This design was run with modified .lib files in place of the original ASAP7 PDK's. Gate delays, capacitances and power were changed (see the excerpt below), so these are not the results of the original ASAP7. The PDK's .lef, .gds and wire RC files are unchanged.

File: config.mk
export PLATFORM = asap7
export DESIGN_NAME = bram_port_arbiter_flat
export DESIGN_NICKNAME = d
export VERILOG_FILES = /design/src/rtl/bram_port_arbiter_pkg.sv /design/src/rtl/bram_port_arbiter_if.sv /design/src/rtl/bram_port_arbiter_rr_arbiter.sv /design/src/rtl/bram_port_arbiter.sv /design/src/flat_wrapper.sv
export SDC_FILE = /design/constraint.sdc
export NUM_CORES = 1
export LEC_CHECK = 0
export BUFFER_PORTS_ARGS = -buffer_cell BUFx2_ASAP7_75t_R
export CAP_MARGIN = 40
export CORE_ASPECT_RATIO = 0.75
export CORE_MARGIN = 1
export CORE_UTILIZATION = 44
export CORNER = TC
export CTS_CLUSTER_DIAMETER = 25
export DETAILED_ROUTE_END_ITERATION = 7
export PLACE_DENSITY_LB_ADDON = 0.1
export SYNTH_ARGS = -nofsm -noshare
export SYNTH_HDL_FRONTEND = slang
export SYNTH_SLANG_ARGS = --single-unit
export TC_NLDM_LIB_FILES = /design/modified/asap7sc7p5t_AO_RVT_TT_nldm_211120.lib /design/modified/asap7sc7p5t_INVBUF_RVT_TT_nldm_220122.lib /design/modified/asap7sc7p5t_OA_RVT_TT_nldm_211120.lib /design/modified/asap7sc7p5t_SIMPLE_RVT_TT_nldm_211120.lib /design/modified/asap7sc7p5t_SEQ_RVT_TT_nldm_220123.lib
File: constraint.sdc
# times in ps, capacitances in fF
create_clock -name clk -period 260 [get_ports clk]
set_clock_uncertainty 5 [all_clocks]
set_input_delay 13 -clock clk [delete_from_list [all_inputs] [get_ports clk]]
set_output_delay 13 -clock clk [all_outputs]
set_load 3 [all_outputs]
File: src/rtl/bram_port_arbiter_pkg.sv
// Shared constants, read-tag type and address helpers for the BRAM port arbiter.
package bram_pkg;

    localparam int BRAM_DATA_W     = 32;
    localparam int BRAM_WE_W       = 4;
    localparam int BRAM_DEPTH      = 2048;
    localparam int BRAM_BYTE_SHIFT = 2;

    localparam int MAX_REQ  = 8;
    localparam int REQ_ID_W = $clog2(MAX_REQ);

    typedef struct packed {
        logic                valid;
        logic [REQ_ID_W-1:0] id;
    } rd_tag_t;

    function automatic logic [BRAM_DATA_W-1:0] word_to_byte_addr(input logic [BRAM_DATA_W-1:0] word_addr);
        return word_addr << BRAM_BYTE_SHIFT;
    endfunction

    // (base + off) mod n for base < n and off < n, without a divider.
    function automatic int rr_wrap(input int base, input int off, input int n);
        return ((base + off) >= n) ? (base + off - n) : (base + off);
    endfunction

endpackage

File: src/rtl/bram_port_arbiter_if.sv
// Requester-side bus of the BRAM port arbiter: per-requester request and response signals.
interface bram_port_arbiter_if import bram_pkg::*; #(
    parameter int NUM_REQ = 2,
    parameter int ADDR_W  = 11
) ();

    logic [NUM_REQ-1:0]                  req_valid;
    logic [NUM_REQ-1:0]                  req_ready;
    logic [NUM_REQ-1:0]                  req_we;
    logic [NUM_REQ-1:0][ADDR_W-1:0]      req_addr;
    logic [NUM_REQ-1:0][BRAM_DATA_W-1:0] req_wdata;
    logic [NUM_REQ-1:0]                  rsp_valid;
    logic [BRAM_DATA_W-1:0]              rsp_rdata;

    modport master (
        output req_valid, req_we, req_addr, req_wdata,
        input  req_ready, rsp_valid, rsp_rdata
    );

    modport slave (
        input  req_valid, req_we, req_addr, req_wdata,
        output req_ready, rsp_valid, rsp_rdata
    );

endinterface

File: src/rtl/bram_port_arbiter_rr_arbiter.sv
// Round-robin grant over NUM_REQ requesters; the pointer moves past the winner on every grant.
module rr_arbiter import bram_pkg::*; #(
    parameter int NUM_REQ = 2
) (
    input  logic                clk,
    input  logic                rst,
    input  logic [NUM_REQ-1:0]  i_req,
    output logic [NUM_REQ-1:0]  o_grant,
    output logic [REQ_ID_W-1:0] o_grant_id
);

    localparam int IDX_W = (NUM_REQ > 1) ? $clog2(NUM_REQ) : 1;

    logic [REQ_ID_W-1:0] r_ptr;
    logic                w_found;
    int                  w_cand;

    // First asserted request scanning upward from r_ptr, wrapping; nothing granted in reset.
    always_comb begin
        o_grant    = '0;
        o_grant_id = '0;
        w_found    = 1'b0;
        w_cand     = 0;
        for (int i = 0; i < NUM_REQ; i++) begin
            w_cand = rr_wrap(int'(r_ptr), i, NUM_REQ);
            if (!rst && !w_found && i_req[IDX_W'(w_cand)]) begin
                o_grant[IDX_W'(w_cand)] = 1'b1;
                o_grant_id              = REQ_ID_W'(w_cand);
                w_found                 = 1'b1;
            end else begin
                w_found = w_found;
            end
        end
    end

    // Pointer advances to the requester after the one just served.
    always_ff @(posedge clk) begin
        if (rst) begin
            r_ptr <= '0;
        end else if (w_found) begin
            r_ptr <= REQ_ID_W'(rr_wrap(int'(o_grant_id), 1, NUM_REQ));
        end else begin
            r_ptr <= r_ptr;
        end
    end

endmodule

File: src/rtl/bram_port_arbiter.sv
// Shares one 32-bit BRAM port between NUM_REQ requesters, one access per cycle,
// with read data routed back to the issuer after READ_LATENCY+1 cycles.
module bram_port_arbiter import bram_pkg::*; #(
    parameter int NUM_REQ      = 2,
    parameter int ADDR_W       = 11,
    parameter int READ_LATENCY = 1
) (
    input  logic                   clk,
    input  logic                   rst,
    bram_port_arbiter_if.slave     req_if,
    output logic [BRAM_DATA_W-1:0] BRAM_addr,
    output logic                   BRAM_clk,
    output logic [BRAM_DATA_W-1:0] BRAM_din,
    input  logic [BRAM_DATA_W-1:0] BRAM_dout,
    output logic                   BRAM_en,
    output logic                   BRAM_rst,
    output logic [BRAM_WE_W-1:0]   BRAM_we
);

    logic [NUM_REQ-1:0]     w_grant;
    logic [REQ_ID_W-1:0]    w_grant_id;
    logic                   w_hs;
    logic                   w_sel_we;
    logic [ADDR_W-1:0]      w_sel_addr;
    logic [BRAM_DATA_W-1:0] w_sel_wdata;

    logic                   r_en;
    logic [BRAM_WE_W-1:0]   r_we;
    logic [BRAM_DATA_W-1:0] r_addr;
    logic [BRAM_DATA_W-1:0] r_din;
    rd_tag_t                r_tag [READ_LATENCY+1];

    rr_arbiter #(
        .NUM_REQ (NUM_REQ)
    ) u_rr_arbiter (
        .clk        (clk),
        .rst        (rst),
        .i_req      (req_if.req_valid),
        .o_grant    (w_grant),
        .o_grant_id (w_grant_id)
    );

    assign req_if.req_ready = w_grant;
    assign w_hs             = |w_grant;

    // One-hot grant lets the request fields be selected with an AND-OR mux.
    always_comb begin
        w_sel_we    = 1'b0;
        w_sel_addr  = '0;
        w_sel_wdata = '0;
        for (int i = 0; i < NUM_REQ; i++) begin
            w_sel_we    = w_sel_we    | (w_grant[i] & req_if.req_we[i]);
            w_sel_addr  = w_sel_addr  | ({ADDR_W{w_grant[i]}} & req_if.req_addr[i]);
            w_sel_wdata = w_sel_wdata | ({BRAM_DATA_W{w_grant[i]}} & req_if.req_wdata[i]);
        end
    end

    // Accepted transaction is registered onto the BRAM port for the next cycle.
    always_ff @(posedge clk) begin
        if (rst) begin
            r_en   <= 1'b0;
            r_we   <= {BRAM_WE_W{1'b0}};
            r_addr <= {BRAM_DATA_W{1'b0}};
            r_din  <= {BRAM_DATA_W{1'b0}};
        end else begin
            r_en <= w_hs;
            r_we <= {BRAM_WE_W{w_hs & w_sel_we}};
            if (w_hs) begin
                r_addr <= word_to_byte_addr(BRAM_DATA_W'(w_sel_addr));
                r_din  <= w_sel_wdata;
            end else begin
                r_addr <= r_addr;
                r_din  <= r_din;
            end
        end
    end

    // Read tags travel alongside the BRAM latency so data returns to its issuer.
    always_ff @(posedge clk) begin
        if (rst) begin
            for (int k = 0; k <= READ_LATENCY; k++) begin
                r_tag[k] <= '0;
            end
        end else begin
            r_tag[0] <= '{valid: w_hs & ~w_sel_we, id: w_grant_id};
            for (int k = 1; k <= READ_LATENCY; k++) begin
                r_tag[k] <= r_tag[k-1];
            end
        end
    end

    // Reset masks the port immediately so nothing in flight leaks out while rst is high.
    assign BRAM_clk  = clk;
    assign BRAM_rst  = rst;
    assign BRAM_en   = r_en & ~rst;
    assign BRAM_we   = rst ? {BRAM_WE_W{1'b0}}   : r_we;
    assign BRAM_addr = rst ? {BRAM_DATA_W{1'b0}} : r_addr;
    assign BRAM_din  = rst ? {BRAM_DATA_W{1'b0}} : r_din;

    // Response strobe is decoded from the oldest tag; data is forced to zero when idle.
    always_comb begin
        req_if.rsp_valid = '0;
        req_if.rsp_rdata = {BRAM_DATA_W{1'b0}};
        if (!rst && r_tag[READ_LATENCY].valid) begin
            for (int i = 0; i < NUM_REQ; i++) begin
                req_if.rsp_valid[i] = (r_tag[READ_LATENCY].id == REQ_ID_W'(i));
            end
            req_if.rsp_rdata = BRAM_dout;
        end else begin
            req_if.rsp_valid = '0;
            req_if.rsp_rdata = {BRAM_DATA_W{1'b0}};
        end
    end

endmodule

File: src/flat_wrapper.sv
// flat-port wrapper written by rule: the top's interface ports become plain ports
module bram_port_arbiter_flat import bram_pkg::*;
#(
    parameter int NUM_REQ      = 2,
    parameter int ADDR_W       = 11,
    parameter int READ_LATENCY = 1
)
  (clk, rst, BRAM_addr, BRAM_clk, BRAM_din, BRAM_dout, BRAM_en, BRAM_rst, BRAM_we, req_if_req_valid, req_if_req_we, req_if_req_addr, req_if_req_wdata, req_if_req_ready, req_if_rsp_valid, req_if_rsp_rdata);
  bram_port_arbiter_if #(.NUM_REQ(NUM_REQ), .ADDR_W(ADDR_W)) req_if_i ();
  input  logic clk;
  input  logic rst;
  output logic [BRAM_DATA_W-1:0] BRAM_addr;
  output logic BRAM_clk;
  output logic [BRAM_DATA_W-1:0] BRAM_din;
  input  logic [BRAM_DATA_W-1:0] BRAM_dout;
  output logic BRAM_en;
  output logic BRAM_rst;
  output logic [BRAM_WE_W-1:0] BRAM_we;
  input wire logic [$bits(req_if_i.req_valid)-1:0] req_if_req_valid;
  input wire logic [$bits(req_if_i.req_we)-1:0] req_if_req_we;
  input wire logic [$bits(req_if_i.req_addr)-1:0] req_if_req_addr;
  input wire logic [$bits(req_if_i.req_wdata)-1:0] req_if_req_wdata;
  output wire logic [$bits(req_if_i.req_ready)-1:0] req_if_req_ready;
  output wire logic [$bits(req_if_i.rsp_valid)-1:0] req_if_rsp_valid;
  output wire logic [$bits(req_if_i.rsp_rdata)-1:0] req_if_rsp_rdata;
  assign req_if_i.req_valid = req_if_req_valid;
  assign req_if_i.req_we = req_if_req_we;
  assign req_if_i.req_addr = req_if_req_addr;
  assign req_if_i.req_wdata = req_if_req_wdata;
  assign req_if_req_ready = req_if_i.req_ready;
  assign req_if_rsp_valid = req_if_i.rsp_valid;
  assign req_if_rsp_rdata = req_if_i.rsp_rdata;
  bram_port_arbiter #(.NUM_REQ(NUM_REQ), .ADDR_W(ADDR_W), .READ_LATENCY(READ_LATENCY)) u_core (.clk(clk), .rst(rst), .req_if(req_if_i), .BRAM_addr(BRAM_addr), .BRAM_clk(BRAM_clk), .BRAM_din(BRAM_din), .BRAM_dout(BRAM_dout), .BRAM_en(BRAM_en), .BRAM_rst(BRAM_rst), .BRAM_we(BRAM_we));
endmodule
File: asap7_excerpts/config.mk
# Excerpt of asap7/config.mk
# The design's config.mk overrides what is set with ?=.
export DONT_USE_CELLS          = *x1p*_ASAP7* *xp*_ASAP7*
export DONT_USE_CELLS          += SDF* ICG*
export IO_PLACER_H             ?= M4
export IO_PLACER_V             ?= M5
export PLACE_DENSITY ?= 0.60
export MIN_ROUTING_LAYER       ?= M2
export MIN_CLK_ROUTING_LAYER   ?= M4
export MAX_ROUTING_LAYER       ?= M7
File: asap7_excerpts/tech.lef
# Excerpt of asap7/lef/asap7_tech_1x_201209.lef
LAYER M2
  TYPE ROUTING ;
  DIRECTION HORIZONTAL ;
  WIDTH 0.018 ;
  PITCH 0.045 0.036 ;
END M2
LAYER M3
  TYPE ROUTING ;
  DIRECTION VERTICAL ;
  PITCH 0.036 ;
  WIDTH 0.018 ;
END M3
LAYER M4
  TYPE ROUTING ;
  DIRECTION HORIZONTAL ;
  PITCH 0.048 ;
  WIDTH 0.024 ;
END M4
LAYER M5
  TYPE ROUTING ;
  DIRECTION VERTICAL ;
  PITCH 0.048 ;
  WIDTH 0.024 ;
END M5
LAYER M6
  TYPE ROUTING ;
  DIRECTION HORIZONTAL ;
  PITCH 0.064 ;
  WIDTH 0.032 ;
END M6
LAYER M7
  TYPE ROUTING ;
  DIRECTION VERTICAL ;
  PITCH 0.064 ;
  WIDTH 0.032 ;
  TYPE ROUTING ;
  DIRECTION VERTICAL ;
END M7
# Excerpt of asap7/lef/asap7sc7p5t_28_R_1x_220121a.lef
SITE asap7sc7p5t
  CLASS CORE ;
  SIZE 0.054 BY 0.270 ;
END asap7sc7p5t
File: asap7_excerpts/setRC.tcl
# Excerpt of asap7/setRC.tcl
# Resistance in kohm and capacitance in fF, per um of wire. Final timing uses extracted values instead.
set_layer_rc -layer M2 -resistance 4.62311E-02 -capacitance 1.84542E-01
set_layer_rc -layer M3 -resistance 3.63251E-02 -capacitance 1.53955E-01
set_layer_rc -layer M4 -resistance 2.03083E-02 -capacitance 1.89434E-01
set_layer_rc -layer M5 -resistance 1.93005E-02 -capacitance 1.71593E-01
set_layer_rc -layer M6 -resistance 1.18619E-02 -capacitance 1.76146E-01
set_layer_rc -layer M7 -resistance 1.25311E-02 -capacitance 1.47030E-01
set_wire_rc -signal -resistance 3.23151E-02 -capacitance 1.73323E-01
set_wire_rc -clock -resistance 5.13971E-02 -capacitance 1.44549E-01
File: asap7_excerpts/modified/cells.lib
/* modified .lib (not the original values) */
/* Excerpt of the modified library that the flow read. It holds, for a selection of cell families,
   the type with the most instances after synthesis of run 1. The tables are samples, cut to their
   first index points. All files have the units and conditions of the first. Other cells, attributes
   and tables are omitted. */
/* /design/modified/asap7sc7p5t_AO_RVT_TT_nldm_211120.lib (modified) */
library (asap7sc7p5t_AO_RVT_TT_nldm_211120) {
  delay_model : table_lookup;
  capacitive_load_unit (1,ff);
  leakage_power_unit : "1pW";
  time_unit : "1ps";
  voltage_unit : "1V";
  nom_voltage : 0.7;
  lu_table_template (delay_template_7x7_x1) {
    variable_1 : input_net_transition;
    variable_2 : total_output_net_capacitance;
  }
  cell (AOI21x1_ASAP7_75t_R) {
    area : 0.11664;
    leakage_power () {
      value : 78.7146;
    }
    pin (Y) {
      direction : output;
      function : "(!A1 * !B) + (!A2 * !B)";
      timing () {
        related_pin : "A1";
        timing_sense : negative_unate;
        timing_type : combinational;
        cell_rise (delay_template_7x7_x1) {
          index_1 ("5, 10, 20");
          index_2 ("0.36, 0.72");
          values ( \
            "7.64831, 9.07864", \
            "8.81575, 10.2325", \
            "10.5576, 12.2632" \
          );
        }
      }
    }
    pin (A1) {
      direction : input;
      capacitance : 1.25715;
      rise_capacitance : 1.24168;
      fall_capacitance : 1.25715;
    }
    pin (A2) {
      direction : input;
      capacitance : 1.08852;
      rise_capacitance : 1.08852;
      fall_capacitance : 1.08759;
    }
    pin (B) {
      direction : input;
      capacitance : 1.28184;
      rise_capacitance : 1.28184;
      fall_capacitance : 1.27961;
    }
  }
}
/* /design/modified/asap7sc7p5t_INVBUF_RVT_TT_nldm_220122.lib (modified) */
library (asap7sc7p5t_INVBUF_RVT_TT_nldm_211120) {
  lu_table_template (delay_template_7x7_x1) {
    variable_1 : input_net_transition;
    variable_2 : total_output_net_capacitance;
  }
  cell (BUFx2_ASAP7_75t_R) {
    area : 0.0729;
    leakage_power () {
      value : 169.168;
    }
    pin (Y) {
      direction : output;
      function : "A";
      timing () {
        related_pin : "A";
        timing_sense : positive_unate;
        timing_type : combinational;
        cell_rise (delay_template_7x7_x1) {
          index_1 ("5, 10");
          index_2 ("1.44, 2.88");
          values ( \
            "15.768, 18.8551", \
            "17.4231, 20.4454" \
          );
        }
      }
    }
    pin (A) {
      direction : input;
      capacitance : 0.544965;
      rise_capacitance : 0.544965;
      fall_capacitance : 0.544915;
    }
  }
  cell (INVx1_ASAP7_75t_R) {
    area : 0.04374;
    leakage_power () {
      value : 34.788;
    }
    pin (Y) {
      direction : output;
      function : "!A";
      timing () {
        related_pin : "A";
        timing_sense : negative_unate;
        timing_type : combinational;
        cell_rise (delay_template_7x7_x1) {
          index_1 ("5, 10");
          index_2 ("0.72, 1.44, 2.88");
          values ( \
            "8.01229, 11.4158, 18.0676", \
            "10.0913, 13.4744, 20.083" \
          );
        }
      }
    }
    pin (A) {
      direction : input;
      capacitance : 0.694319;
      rise_capacitance : 0.694319;
      fall_capacitance : 0.694005;
    }
  }
}
/* /design/modified/asap7sc7p5t_OA_RVT_TT_nldm_211120.lib (modified) */
library (asap7sc7p5t_OA_RVT_TT_nldm_211120) {
  lu_table_template (delay_template_7x7_x1) {
    variable_1 : input_net_transition;
    variable_2 : total_output_net_capacitance;
  }
  power_lut_template (power_template_7x7_x1) {
    variable_1 : input_transition_time;
    variable_2 : total_output_net_capacitance;
  }
  cell (OA211x2_ASAP7_75t_R) {
    area : 0.11664;
    leakage_power () {
      value : 101.405;
    }
    pin (Y) {
      direction : output;
      function : "(A1 * B * C) + (A2 * B * C)";
      timing () {
        related_pin : "A1";
        timing_sense : positive_unate;
        timing_type : combinational;
        cell_rise (delay_template_7x7_x1) {
          index_1 ("5, 10, 20");
          index_2 ("1.44, 2.88, 5.76");
          values ( \
            "28.6541, 33.2143, 40.8279", \
            "30.1888, 34.7547, 42.3593", \
            "33.56, 38.1094, 45.6916" \
          );
        }
      }
      internal_power () {
        related_pin : "C";
        when : "(!A1 * A2 * B)";
        rise_power (power_template_7x7_x1) {
          index_1 ("5, 10");
          index_2 ("1.44, 2.88, 5.76");
          values ( \
            "0.207994, 0.214826, 0.223555", \
            "0.205816, 0.212802, 0.22213" \
          );
        }
      }
    }
    pin (A1) {
      direction : input;
      capacitance : 0.414878;
      rise_capacitance : 0.410655;
      fall_capacitance : 0.414878;
    }
    pin (A2) {
      direction : input;
      capacitance : 0.439372;
      rise_capacitance : 0.439153;
      fall_capacitance : 0.439372;
    }
    pin (B) {
      direction : input;
      capacitance : 0.33474;
      rise_capacitance : 0.33474;
      fall_capacitance : 0.329417;
    }
    pin (C) {
      direction : input;
      capacitance : 0.343786;
      rise_capacitance : 0.343786;
      fall_capacitance : 0.336478;
    }
  }
}
/* /design/modified/asap7sc7p5t_SIMPLE_RVT_TT_nldm_211120.lib (modified) */
library (asap7sc7p5t_SIMPLE_RVT_TT_nldm_211120) {
  lu_table_template (delay_template_7x7_x1) {
    variable_1 : input_net_transition;
    variable_2 : total_output_net_capacitance;
  }
  power_lut_template (power_template_7x7_x1) {
    variable_1 : input_transition_time;
    variable_2 : total_output_net_capacitance;
  }
  cell (AND2x2_ASAP7_75t_R) {
    area : 0.08748;
    leakage_power () {
      value : 161.769;
    }
    pin (Y) {
      direction : output;
      function : "(A * B)";
      timing () {
        related_pin : "A";
        timing_sense : positive_unate;
        timing_type : combinational;
        cell_rise (delay_template_7x7_x1) {
          index_1 ("5, 10");
          index_2 ("1.44, 2.88, 5.76");
          values ( \
            "31.3946, 37.1837, 47.2418", \
            "33.3515, 39.1232, 49.22" \
          );
        }
      }
    }
    pin (A) {
      direction : input;
      capacitance : 0.410827;
      rise_capacitance : 0.410827;
      fall_capacitance : 0.399588;
    }
    pin (B) {
      direction : input;
      capacitance : 0.447374;
      rise_capacitance : 0.447121;
      fall_capacitance : 0.447374;
    }
  }
  cell (NAND2x1_ASAP7_75t_R) {
    area : 0.08748;
    leakage_power () {
      value : 70.2513;
    }
    pin (Y) {
      direction : output;
      function : "(!A) + (!B)";
      timing () {
        related_pin : "A";
        timing_sense : negative_unate;
        timing_type : combinational;
        cell_rise (delay_template_7x7_x1) {
          index_1 ("5, 10");
          index_2 ("0.72, 1.44");
          values ( \
            "10.2733, 13.2079", \
            "11.9716, 15.0025" \
          );
        }
      }
    }
    pin (A) {
      direction : input;
      capacitance : 1.00008;
      rise_capacitance : 1.00008;
      fall_capacitance : 0.963511;
    }
    pin (B) {
      direction : input;
      capacitance : 1.00023;
      rise_capacitance : 0.998731;
      fall_capacitance : 1.00023;
    }
  }
  cell (NOR2x1_ASAP7_75t_R) {
    area : 0.08748;
    leakage_power () {
      value : 97.6547;
    }
    pin (Y) {
      direction : output;
      function : "(!A * !B)";
      timing () {
        related_pin : "A";
        timing_sense : negative_unate;
        timing_type : combinational;
        cell_rise (delay_template_7x7_x1) {
          index_1 ("5, 10, 20");
          index_2 ("0.72, 1.44, 2.88");
          values ( \
            "9.59102, 12.4904, 18.2021", \
            "11.1448, 14.0671, 19.8085", \
            "13.6119, 16.8636, 22.6358" \
          );
        }
      }
      internal_power () {
        related_pin : "B";
        rise_power (power_template_7x7_x1) {
          index_1 ("5, 10, 20");
          index_2 ("0.72, 1.44, 2.88");
          values ( \
            "0.159657, 0.162786, 0.165034", \
            "0.154595, 0.15941, 0.160745", \
            "0.151119, 0.153685, 0.156535" \
          );
        }
      }
    }
    pin (A) {
      direction : input;
      capacitance : 0.981333;
      rise_capacitance : 0.944468;
      fall_capacitance : 0.981333;
    }
    pin (B) {
      direction : input;
      capacitance : 0.996836;
      rise_capacitance : 0.996836;
      fall_capacitance : 0.994416;
    }
  }
  cell (OR3x1_ASAP7_75t_R) {
    area : 0.08748;
    leakage_power () {
      value : 64.2112;
    }
    pin (Y) {
      direction : output;
      function : "(A) + (B) + (C)";
      timing () {
        related_pin : "A";
        timing_sense : positive_unate;
        timing_type : combinational;
        cell_rise (delay_template_7x7_x1) {
          index_1 ("5, 10");
          index_2 ("0.72, 1.44, 2.88");
          values ( \
            "16.6309, 20.4562, 27.7259", \
            "18.7255, 22.5436, 29.8248" \
          );
        }
      }
    }
    pin (A) {
      direction : input;
      capacitance : 0.591509;
      rise_capacitance : 0.591509;
      fall_capacitance : 0.589412;
    }
    pin (B) {
      direction : input;
      capacitance : 0.553062;
      rise_capacitance : 0.541743;
      fall_capacitance : 0.553062;
    }
    pin (C) {
      direction : input;
      capacitance : 0.553348;
      rise_capacitance : 0.540973;
      fall_capacitance : 0.553348;
    }
  }
  cell (TIELOx1_ASAP7_75t_R) {
    area : 0.04374;
    leakage_power () {
      value : 1.02647;
    }
    pin (L) {
      direction : output;
      function : "0";
    }
  }
}
/* /design/modified/asap7sc7p5t_SEQ_RVT_TT_nldm_220123.lib (modified) */
library (asap7sc7p5t_SEQ_RVT_TT_nldm_220123) {
  lu_table_template (delay_template_7x7) {
    variable_1 : input_net_transition;
    variable_2 : total_output_net_capacitance;
  }
  power_lut_template (passive_power_template_7x1) {
    variable_1 : input_transition_time;
  }
  cell (DFFHQNx1_ASAP7_75t_R) {
    area : 0.2916;
    leakage_power () {
      value : 183.79;
    }
    pin (QN) {
      direction : output;
      function : "IQN";
      timing () {
        related_pin : "CLK";
        timing_sense : non_unate;
        timing_type : rising_edge;
        cell_rise (delay_template_7x7) {
          index_1 ("5, 10, 20");
          index_2 ("0.72, 1.44, 2.88");
          values ( \
            "59.5447, 65.7333, 75.8125", \
            "61.7364, 67.9319, 78.0133", \
            "65.8744, 72.0717, 82.152" \
          );
        }
      }
    }
    pin (CLK) {
      direction : input;
      capacitance : 0.427262;
      rise_capacitance : 0.42702;
      fall_capacitance : 0.427262;
      internal_power () {
        when : "(!D * !QN)";
        fall_power (passive_power_template_7x1) {
          index_1 ("5, 10");
          values ( \
            "0.4935, 0.490548" \
          );
        }
      }
    }
    pin (D) {
      direction : input;
      capacitance : 0.50294;
      rise_capacitance : 0.50294;
      fall_capacitance : 0.500135;
    }
    ff (IQN,IQNN) {
      clocked_on : "CLK";
      next_state : "!D";
    }
  }
}
The following results are with the modified .lib, not the original.
# The excerpt's cells in the synthesized netlist of run 1

Instances and area:

| cell             | count | total area (um2) |
|---|---|---|
| DFFHQNx1         | 56    | 16.330 |
| NOR2x1           | 51    | 4.461 |
| BUFx2            | 46    | 3.353 |
| OA211x2          | 44    | 5.132 |
| NAND2x1          | 43    | 3.762 |
| AND2x2           | 32    | 2.799 |
| INVx1            | 9     | 0.394 |
| AOI21x1          | 2     | 0.233 |
| OR3x1            | 2     | 0.175 |
| TIELOx1          | 1     | 0.044 |
| other types (12) | 62    | 6.430 |
| total            | 348   | 43.113 |

The following results are with the modified .lib, not the original.
==> results.txt, run 1 <==
0 antenna diodes ended up in the layout. Static timing analysis puts the maximum clock frequency at 3920 MHz. The highest metal layer carrying signal wires in the routed design is M5. For the worst-skew pair, the clock arrives at the later sink with an insertion delay of 54 ps. The required time at the endpoint of the critical path was 242 ps; the CTS clock-pin slew for the worst setup and hold paths was 16 ps.

Number of buffers and inverters on the critical path: 2. The final max-slew violation count was 0; the mean number of vias per cell was 5.62. The synthesized netlist devotes 13.0% of its cell area to compound gates. After layout, the minimum clock period comes to 255 ps.

Combined flip-flop and latch cell area: 16.3 um^2. The cell type of the slowest stage on the worst timing path is DFFHQNx1_ASAP7_75t_R. Global routing finished with a remaining overflow of 0. Largest family of logic cells by synthesized area: simple AND/OR/NAND/NOR gates. After layout, the worst path uses 98.1% of the clock period. The run gives 514 as the number of fill cells. The setup check on the worst reg-to-reg path leaves a slack of 22 ps. The number of remaining DRC errors was 0; the quantity of I/O buffers inserted on ports was 163. Total routing resource utilization after global routing: 8.21%. Summing over every cut layer, the via total after detailed routing is 3,446.

The critical path startpoint category was a register. The wire-length estimate of the detail-placed layout is 648 um. In the synthesized netlist the async set-or-reset flop fraction comes to 0%. The clock root buffer was BUFx4_ASAP7_75t_R.

The initial utilization of the core area, before any placement, comes to 45.2%. After synthesis, flip-flops and latches occupy 37.9% of the total area. The wire length per cell after detailed routing works out to 1.53 um.

For this run, the post-layout net count is 671. The category of the most critical setup path was reg2out. The maximum net fanout on the critical path works out to 16. Setup repair after global routing could not meet its margin everywhere.

The cell with the most instances after synthesis is DFFHQNx1_ASAP7_75t_R. The routed design uses 391 um of M3 wire. For this design the static power due to leakage is 57.4 nW.

Dominant cell type by area after synthesis: DFFHQNx1_ASAP7_75t_R. For the number of global-route vias before repair, the log shows 3,536. In the synthesized netlist, the number of instances is 348. The final layout contains routed wiring with a total length of 937 um. Counting instances in the post-synthesis netlist gives the leading cell types as DFFHQNx1_ASAP7_75t_R (56), NOR2x1_ASAP7_75t_R (51), BUFx2_ASAP7_75t_R (46).

For the routed length on M4, the log shows 134 um. The number of warnings printed during yosys synthesis came out at 1. The run finished with clean final reports.

For this block, wires on M2 add up to 328 um. The count of nets left with antenna violations once routing finished came out at 0. The cell area power density is 10,400 nW/um^2, and the maximum single-stage delay on the critical path is 73 ps. The tools report the normalized max-slew margin as 68.5%. The total count of hold-check failures in the final report was 0. The most used flip-flop cell after synthesis is DFFHQNx1_ASAP7_75t_R.

Summing the areas of all fa, ha and maj instances in the mapped netlist gives 0% of the synthesized area. The synthesized design devotes to its leading area cell type 37.9% of total area. After Yosys synthesis, and, or, nand and nor cells account for 29.4% of the synthesized area. The endpoint type of the worst setup path was an output port. Of the total synthesized cell area, the portion taken by XOR and XNOR cells is 0%. The data arrival time of the critical path is 237 ps.

On the critical path the largest part of the delay comes from flip-flops. The run gives 1.52 mm as the global-route wire length before repair. The first TritonRoute pass finished after 3 iterations. Max-cap violations in this run came to 0. The logs give 0 ps for the setup TNS after final layout and 2 for the maximum clock insertion buffer count. After synthesis the cells add up to 43.1 um^2. The placer's final routability congestion estimate was 0.564; the area of the multi-input gates was 18.4 um^2. The transition at the pin with the smallest max-transition slack was 101 ps. Worst slack on hold paths: 5.91 ps. VDD sags by at most 2740 uV.

Row generation in the floorplan step produced 31 rows. Number of CTS-inserted buffers: 9. The path class of the tightest hold or removal check is in2reg. Entering global routing, the biggest net connects 40 pins. DRC marker count from the first detailed-route iteration: 63.

The top-level port count is 231. The total area inside the core boundary comes to 95.4 um^2. By area the synthesized netlist is led by DFFHQNx1_ASAP7_75t_R (38%), OA211x2_ASAP7_75t_R (12%), NOR2x1_ASAP7_75t_R (10%), BUFx3_ASAP7_75t_R (8.9%), NAND2x1_ASAP7_75t_R (8.7%).

Synthesis inferred 56 register bits. The die covers 142 um^2. TritonCTS built the clock tree. The number of different library cells used by synthesis comes to 22. The horizontal die dimension was 13.4 um. Setup violations remaining at the end of the flow were counted as 0. Fraction of layout instances using a drive strength above 1: 65.5%. CTS built an H-tree with a depth of 3. The die outline height is 10.6 um, and the signed area change from the synthesized netlist to the final layout is 38.2%. The signal on the critical path passes through NOR2x1 -> BUFx6f -> AND2x2 -> BUFx2. A synthesized cell averages 0.124 um^2.
==> report_power, final <==
| part | internal, W | leakage (nW) | switching (W) |
|---|---|---|---|
| Clock | 0.000133 | 3.19 | 0.0000932 |
| Combinational | 0.0000723 | 44.1 | 0.0000659 |
| Sequential | 0.000238 | 10.1 | 0.0000144 |
==> placed cells by master, fill, tap and decap left out, drive strengths merged <==
cell type / count
BUF: 278
NAND2: 44
AND4: 1
INV: 9
OAI21: 1
DFFHQN: 56
AND2: 33
AOI21: 2
OR2: 1
OA21: 1
AND3: 2
OR4: 1
TIELO: 22
AND5: 2
OA211: 44
OR3: 2
NOR2: 52
==> state kept, by name, indices dropped and copies added, names as in the netlist <==
name                       flops
u_core.r_we                    1
u_core.r_din                  32
u_core.r_addr                 11
u_core.u_rr_arbiter.r_ptr      3
u_core.r_en                    1
u_core.r_tag                   8
==> timing repair <==
item	CTS	global route
endpoints found under the setup margin	33	33
setup buffers	1	0
hold buffers	89	0
gates cloned	0	1
pin swaps	1	0
hold endpoints to repair	48	0
resized for setup	4	8
==> worst register-to-register path, stage delays in order (launching register included) <==
cell and delay, ps:
DFFHQNx1_ASAP7_75t_R 87, NAND2x2_ASAP7_75t_R 24, BUFx3_ASAP7_75t_R 29, BUFx6f_ASAP7_75t_R 32
NAND2x1_ASAP7_75t_R 16, OA211x2_ASAP7_75t_R 39
==> logic make-up (layout without fill, tap and decap cells) <==
family / count (synthesis) / after routing
other: 1 / 22
AND/OR/NAND/NOR: 138 / 138
buffers and inverters: 105 / 287
AO/OA/AOI/OAI: 48 / 48
flip-flops: 56 / 56
==> cell type report <==
type | instances | share of cell area (%)
tap | 62 | 3.03
inverter | 9 | 0.661
tie | 22 | 1.61
timing repair buffer | 262 | 33.0
sequential | 56 | 27.4
multi-input combinational | 186 | 31.0
clock buffer | 16 | 3.35
==> metal layers <==
metal | track usage, % | vias to the layer above
M1 | - | 1422
M2 | 16.0 | 1676
M3 | 14.7 | 248
M4 | 5.96 | 100
M5 | 4.05 | 0
M6 | 0 | 0
M7 | 0 | -
==> worst paths after layout <==
path,startpoint,endpoint,depth (start not counted)
max reg2reg,u_core.u_rr_arbiter.r_ptr[0]$_SDFFE_PP0P_,u_core.r_din[25]$_SDFFE_PP0P_,5
min,req_if_req_we[0],u_core.r_tag[0][3]$_SDFF_PP0_,5
min reg2reg,u_core.r_tag[0][0]$_SDFF_PP0_,u_core.r_tag[0][4]$_SDFF_PP0_,1
max,u_core.r_tag[0][7]$_SDFF_PP0_,req_if_rsp_rdata[24],4
==> per-stage QoR <==
step                      setup slack [ps]  std cells  total power [W]  cell area [um^2]  util (%)
final                                 4.84        613         0.000617              59.6      62.5
after global routing                 -5.01        613         0.000637              59.6      62.5
after CTS                             1.94        612         0.000620              59.3      62.2
after detailed placement              30.8        507         0.000384              50.7      53.1
after global placement                30.5        507         0.000383              50.7      53.1
after floorplan                       38.5        369         0.000377              44.0         -
Note: power is estimated with default switching activity, not from simulation.
==> run 2, diff against run 1 <==
- ABC_CLOCK_PERIOD_IN_PS: unset -> 320
- CORE_UTILIZATION: 44 -> 47
- clock period: 260 -> 320 ps (I/O delays scaled with it)
The following results are with the modified .lib, not the original.
==> run 2 against run 1 <==
Compared with the run above:
- first-iteration DRC count rose by 49%
- register-to-register slack improved by 52 ps
- wire length fell by 1.5%
- setup slack improved by 30 ps
- hold slack got worse by 4.2 ps
- via count fell by 4.1%
- critical endpoint is now req_if_rsp_rdata[14]
==> results.txt, run 2 (synthesis results as in run 1) <==
The logs give 48.3% (+3.1 points) for the initial core utilization and 632 um (-2.4%) for the sum of net half-perimeters after detailed placement. TritonCTS built the clock tree. The required time at the endpoint of the critical path was 299 ps (+57 ps); the depth of the worst register-to-register path was 3 (-2).

The tools report the overflow left after global routing as 0 (unchanged). The tools report the number of rows created at floorplan as 30 (-3.2%). STA classifies the critical path endpoint as an output port. For the maximum number of pins on one net before global-route repair, the log shows 65 (+63%).

The top register by number of flip-flops was u_core.r_din. The number of nets with antenna violations after detailed routing is 0 (unchanged), and the post-CTS repair timing setup buffer count is 0 (-1). The cell area power density was 8280 nW/um^2 (-20%); the number of fill cells was 465 (-9.5%).

For the number of global-route vias before repair, the log shows 3,318 (-6.2%). The global-route wire length before repair is 1.41 mm (-7.2%), and the worst slack on hold paths is 1.67 ps (-4.25 ps). The library cells used most frequently in the layout, excluding fill and tap cells, are BUFx2_ASAP7_75t_R (245), DFFHQNx1_ASAP7_75t_R (56), NOR2x1_ASAP7_75t_R (50). The later-pin clock latency in the skew report is 54 ps (about the same), and the maximum net fanout on the critical path is 32 (+16). The worst setup path is launched from a register. Among all stages on the critical path, the largest delay is contributed by DFFHQNx1_ASAP7_75t_R. Total of max-cap violations: 0 (unchanged).

The run gives 53.6 nW (-6.6%) as the leakage power of the design. The tools report the number of detailed-routing iterations run before antenna repair as 4 (+1). The total routed wire length on the M2 layer is 320 um (-2.4%), and the wire length per cell after detailed routing is 1.55 um (+1.3%). The worst register-to-register path begins at u_core.u_rr_arbiter.r_ptr[0]$_SDFFE_PP0P_. The maximum ir drop on the vdd rail is 4340 uV (+58%). The launch point of the worst hold path is req_if_req_addr[2]. The worst setup path is of the reg2out kind. The top-level port count is 231 (unchanged), and the fraction of layout instances using a drive strength above 1 is 64.7% (-0.78 points). The largest registers in the layout are u_core.r_din x32, u_core.r_addr x11, u_core.r_tag x8. The post-placement cell area was 50.1 um^2 (-1.2%); the slack of the worst reg-to-reg path was 74 ps (+52 ps). Static timing analysis puts the maximum clock frequency at 3500 MHz.

Number of remaining DRC errors: 0 (unchanged). The level count of the clock H-tree came out at 3 (unchanged). For the finished layout, the period the worst path requires is 286 ps. The CTS clock-pin slew for the worst setup and hold paths came out at 17 ps (about the same).

The endpoint identified for the worst register-to-register timing path is u_core.r_din[13]$_SDFFE_PP0P_. The critical path starts at u_core.r_tag[0][7]$_SDFF_PP0_. For the total M3 wirelength after detailed routing, the log shows 392 um (+0.26%). The final wirelength was 923 um (-1.5%). The total count of hold-check failures in the final report was 0 (unchanged); the diode insertion count for antenna repair was 0 (unchanged).

The signal on the critical path passes through NOR2x2 -> AND2x2 -> BUFx2. For the data arrival time of the critical path, the log shows 265 ps (+27 ps). The worst hold path belongs to the class in2reg. The tools report the endpoint of the most critical setup path as req_if_rsp_rdata[14]. Number of buffers and inverters on the critical path: 1 (-1). The flow ran to the end, and the final reports show no timing, DRC or antenna violations. The run gives 0 ps (unchanged) as the setup TNS after final layout. The library cell used most frequently in the layout, excluding fill and tap cells, is BUFx2_ASAP7_75t_R. Final max-slew violation count: 0 (unchanged). After layout, the worst path uses 89.3% of the clock period. Compared with the post-synthesis result, the final layout area differs by 33.8%. The number of endpoints failing setup at the final stage is 0 (unchanged).

The mean number of vias per cell works out to 5.55 (-1.3%). The number of nets in the final layout came out at 656 (-2.2%). The run gives 126 um (-6.0%) as the routed length on M4. Clock root buffer: BUFx4_ASAP7_75t_R.

The post-route cell area is 57.7 um^2 (-3.2%). The transition at the pin with the smallest max-transition slack is 118 ps (+17.5 ps). The number of CTS-inserted buffers came out at 9 (unchanged).

The normalized max-slew margin was 63.0% (-5.5 points); the maximum clock insertion buffer count was 2 (unchanged). The DRC marker count from the first detailed-route iteration was 94 (+49%). Gate family responsible for the most delay along the worst path: simple AND/OR/NAND/NOR gates. Setup repair after global routing left no endpoint under its margin. The quantity of I/O buffers inserted on ports was 163 (unchanged).

The number of flip-flops under the largest register name was 32 (unchanged); the floorplan die area was 134 um^2 (-5.3%). The core occupancy in the finished layout is 64.6% (+2.1 points), and the number of logic stages on the critical path including buffering is 3 (-1). The tools report the via total after detailed routing as 3,306 (-4.1%). The core outline area was 89.2 um^2 (-6.4%); the total routing resource utilization after global routing was 7.96% (-0.25 points). The horizontal die dimension was 13.1 um (-2.8%).

The placer's final routability congestion estimate was 0.525 (-6.9%). The die outline height was 10.3 um (-2.6%); the maximum single-stage delay on the critical path was 79 ps (+6 ps).
## run 2: changes by cell type in the layout (fill, tap and decap cells not counted)
cell                change
BUFx2_ASAP7_75t_R       -5
BUFx6f_ASAP7_75t_R      -5
BUFx3_ASAP7_75t_R       -4
AND2x2_ASAP7_75t_R      +3
AND2x4_ASAP7_75t_R      -3
BUFx10_ASAP7_75t_R      -1
BUFx8_ASAP7_75t_R       -1
INVx3_ASAP7_75t_R       +1
NOR2x1_ASAP7_75t_R      -1
NOR2x2_ASAP7_75t_R      +1
## run 2: worst min-delay path by stage
stage / to / slack (ps) / depth (start not counted)
floorplan: u_core.r_tag[0][3]$_SDFF_PP0_ / 21 / 2
global placement: BRAM_clk / 28 / 1
detailed placement: BRAM_clk / 28 / 1
CTS: u_core.r_din[30]$_SDFFE_PP0P_ / 0.2 / 3
global route: u_core.r_din[28]$_SDFFE_PP0P_ / 0.2 / 3
finish: u_core.r_addr[4]$_SDFFE_PP0P_ / 2 / 3
## run 2: repair_timing
action	CTS	global route
hold buffers	50	30
setup endpoints to repair	32	0
resized for setup	1	0
hold endpoints to repair	47	30
## run 2: layout make-up
type	instances	area, um^2	area share, %
timing repair buffer	247	18.1	31.5
clock inverter	1	0.0729	0.126
sequential	56	16.3	28.3
inverter	9	0.394	0.683
tap	60	1.75	3.03
multi-input combinational	186	18.3	31.8
clock buffer	15	1.69	2.93
tie	22	0.962	1.67
## run 2: tightest hold or removal path, delay by kind of cell
| kind | cells | cell delay [ps] |
|---|---|---|
| buffers and inverters | 2 | 29 |
| AOI/OAI and AO/OA | 1 | 32 |
## run 2: power by group
part	switching (W)	leakage [nW]	internal, W
logic	0.0000524	40.9	0.0000554
registers	0.0000117	10.1	0.000193
clock network	0.0000749	2.65	0.0000900
## run 2: stage by stage
stage	total power (W)	worst slack [ps]	std cells
floorplan	0.000306	98.5	369
global route	0.000494	18.4	596
global placement	0.000309	58.8	501
CTS	0.000474	32.3	566
finish	0.000477	34.4	596
detailed placement	0.000310	56.2	501
## run 2: layer usage
| metal | global-route usage (%) | up-vias | part of all wire, % |
|---|---|---|---|
| M5 | 4.40 | 0 | 9.1 |
| M7 | 0 | - | 0 |
| M6 | 0 | 0 | 0 |
| M4 | 5.34 | 103 | 14 |
| M1 | - | 1392 | - |
| M3 | 13.9 | 228 | 42 |
| M2 | 15.9 | 1583 | 35 |
==> run 3, diff against run 2 <==
- MAX_ROUTING_LAYER: unset -> M5
The following results are with the modified .lib, not the original.
==> run 3 against run 2 <==
Compared with the run above:
- clock power up 2%
- combinational power is essentially flat
- flip-flop and latch count stayed put
- maximum frequency about the same
- highest routed layer unchanged
- critical path type unchanged
- count of clock-buffer cells in the layout unchanged
- wire length is 1.1% lower
- power rose by 0.91%
- global-route usage grew 2.3 points
==> results.txt, run 3 (synthesis results as in run 1) <==
Final wirelength: 913 um (-1.1%). In this run the worst hold path is classified as in2reg. The tools report the number of endpoints failing setup at the final stage as 0 (unchanged).

The endpoint of the most critical register-to-register path was u_core.r_din[11]$_SDFFE_PP0P_. The diode insertion count for antenna repair was 0 (unchanged); the number of CTS-inserted buffers was 9 (unchanged). The combined flip-flop and latch cell area was 16.3 um^2 (unchanged); the maximum achievable frequency was 3500 MHz (about the same). Core outline area: 89.2 um^2 (unchanged). The largest registers in the layout are u_core.r_din x32, u_core.r_addr x11, u_core.r_tag x8.

Capture endpoint of the worst hold path: u_core.r_addr[8]$_SDFFE_PP0P_. The mean number of vias per cell was 5.68 (+2.5%). The final critical path time including I/O delays and setup is 286 ps (-0.0376 ps). The post-route clock period utilization is 89.2% (about the same).

The switching power share of the total is 28.9% (-0.25 points), and the global-route wire length before repair is 1.40 mm (-0.36%). The slack of the worst reg-to-reg path was 67 ps (-6 ps); the sequential power share was 42.5% (-0.4 points). The number of buffers and inverters on the critical path is 1 (unchanged), and the normalized max-slew margin is 59.6% (-3.5 points).

The top register by number of flip-flops was u_core.r_din. The maximum ir drop on the vdd rail came out at 3710 uV (-14%). The overflow left after global routing is 0 (unchanged), and the fraction of layout instances using a drive strength above 1 is 64.7% (-0.066 points).

The transition at the pin with the smallest max-transition slack is 129 ps (+11.1 ps), and the number of fill cells is 480 (+3.2%). The number of rows created at floorplan came out at 30 (unchanged). The run gives 113 (+20%) as the DRC marker count from the first detailed-route iteration. Grouping stages by cell kind, the critical path spends the most delay in simple AND/OR/NAND/NOR gates.

The switching component of the power came out at 0.000139 W (about the same). The level count of the clock H-tree was 3 (unchanged). The die outline height works out to 10.3 um (unchanged).

The number of detailed-routing iterations run before antenna repair is 2 (-2), and the maximum number of pins on one net before global-route repair is 65 (unchanged). The leakage power of the design was 53.7 nW (about the same); the number of nets in the final layout was 655 (-0.15%). The run gives 134 um (+6.3%) as the routed length on M4. The cell area power density is 8360 nW/um^2 (+0.91%), and the post-CTS repair timing setup buffer count is 0 (unchanged). For the sum of net half-perimeters after detailed placement, the log shows 628 um (-0.71%). The CTS clock-pin slew for the worst setup and hold paths works out to 17 ps (about the same). The total M3 wirelength after detailed routing is 395 um (+0.77%).

The signal on the critical path passes through NOR2x2 -> AND2x2 -> BUFx2. The quantity of I/O buffers inserted on ports is 163 (unchanged), and the signed area change from the synthesized netlist to the final layout is 33.8% (unchanged). The tools report the initial core utilization as 48.3% (unchanged).

Start of the worst register-to-register path: u_core.u_rr_arbiter.r_ptr[0]$_SDFFE_PP0P_. TritonCTS built the clock tree. The horizontal die dimension was 13.1 um (unchanged); the floorplan die area was 134 um^2 (unchanged). For the later-pin clock latency in the skew report, the log shows 54 ps (about the same).

The worst setup path is captured at an output port. For the portion of total power attributed to the clock network, the log shows 35.1% (+0.6 points). The run gives 0 ps (unchanged) as the setup TNS after final layout. The number of flip-flops under the largest register name works out to 32 (unchanged). The run gives 0 (unchanged) as the final max-slew violation count. The commonest non-fill, non-tap cell in the layout was BUFx2_ASAP7_75t_R.

The internal power component is 0.000343 W (+1.3%), and the required time at the endpoint of the critical path is 299 ps (about the same). Worst slack on hold paths: 1.56 ps (-0.107 ps). The tools report the total routed wire length on the M2 layer as 308 um (-3.8%). The flow ran to the end, and the final reports show no timing, DRC or antenna violations.

The portion of total power attributed to combinational logic is 22.4% (-0.2 points), and the depth of the worst register-to-register path is 3 (unchanged). The maximum single-stage delay on the critical path is 79 ps (about the same), and the via total after detailed routing is 3,382 (+2.3%). The core occupancy in the finished layout came out at 64.6% (unchanged). The placer's final routability congestion estimate is 0.565 (+7.6%). Among all stages on the critical path, the largest delay is contributed by DFFHQNx1_ASAP7_75t_R. The number of remaining DRC errors is 0 (unchanged). Setup repair after global routing left no endpoint under its margin. The category of the most critical setup path is reg2out.

The logs give 2 (unchanged) for the maximum clock insertion buffer count and 0.000482 W (+0.91%) for the total power draw. Leaving out fill and tap cells, the most frequent cells in the layout are BUFx2_ASAP7_75t_R (243), DFFHQNx1_ASAP7_75t_R (56), NOR2x1_ASAP7_75t_R (50). The number of global-route vias before repair was 3,241 (-2.3%); the worst hold path stage count was 3 (unchanged). The wire length per cell after detailed routing works out to 1.53 um (-0.92%). In this run the most critical hold path is launched from req_if_req_addr[6]. The maximum net fanout on the critical path works out to 32 (unchanged). The logs give 0 (unchanged) for the number of nets with antenna violations after detailed routing and 265 ps (about the same) for the data arrival time of the critical path.

The top-level port count was 231 (unchanged); the total routing resource utilization after global routing was 10.2% (+2.3 points). Total count of hold-check failures in the final report: 0 (unchanged). Critical path startpoint category: a register. The total of max-cap violations was 0 (unchanged).

Clock tree synthesis selected as its root buffer the cell BUFx4_ASAP7_75t_R. The area of the multi-input gates is 18.3 um^2 (unchanged).
[run 3: layout make-up]
class	count	area share, %
timing repair buffer	246	31.3
multi-input combinational	186	31.8
tap	60	3.03
tie	22	1.67
sequential	56	28.3
inverter	9	0.683
clock inverter	1	0.126
clock buffer	15	3.06
[run 3: worst max path at each step]
stage | from | to | slack (ps) | cells past startpoint
floorplan | u_core.u_rr_arbiter.r_ptr[0]$_SDFFE_PP0P_ | u_core.u_rr_arbiter.r_ptr[1]$_SDFFE_PP0P_ | 98 | 4
global placement | u_core.r_tag[0][7]$_SDFF_PP0_ | req_if_rsp_rdata[26] | 60 | 3
detailed placement | u_core.r_tag[0][7]$_SDFF_PP0_ | req_if_rsp_rdata[14] | 56 | 3
CTS | u_core.r_tag[0][7]$_SDFF_PP0_ | req_if_rsp_rdata[16] | 32 | 3
global route | u_core.r_tag[0][7]$_SDFF_PP0_ | req_if_rsp_rdata[19] | 18 | 3
finish | u_core.r_tag[0][7]$_SDFF_PP0_ | req_if_rsp_rdata[16] | 34 | 3
[run 3: power by group through the flow]
| stage | Clock [W] | Combinational [W] | Sequential, W |
|---|---|---|---|
| 5_1_grt | 0.000178 | 0.000113 | 0.000205 |
| 2_1_floorplan | 0.00000777 | 0.0000888 | 0.000210 |
| 4_1_cts | 0.000172 | 0.000103 | 0.000205 |
| 6_report | 0.000169 | 0.000108 | 0.000205 |
| 3_3_place_gp | 0.00000777 | 0.0000912 | 0.000210 |
| 3_5_place_dp | 0.00000777 | 0.0000916 | 0.000210 |
[run 3: timing repair]
action                     in CTS  in global routing
hold buffers                   53                 26
hold endpoints to repair       48                 26
setup endpoints to repair      32                  0
gates resized for setup         1                  0
[run 3: tightest hold or removal path: stages]
cell and delay, ps:
BUFx2_ASAP7_75t_R 14, BUFx2_ASAP7_75t_R 15, OA211x2_ASAP7_75t_R 32
[run 3: routing by layer]
layer / GRT usage, % / part of all wire [%]
M4: 4.89 / 15
M5: 4.27 / 8.2
M7: - / 0
M3: 14.2 / 43
M2: 15.8 / 34
M6: - / 0
[run 3: stage by stage]
step | setup slack (ps) | area [um^2] | cells
4_1_cts | 31.8 | 55.8 | 569
6_report | 34.4 | 57.7 | 595
3_5_place_dp | 55.9 | 50.1 | 501
3_3_place_gp | 59.7 | 50.1 | 501
2_1_floorplan | 98.5 | 44.0 | 369
5_1_grt | 17.5 | 57.7 | 595
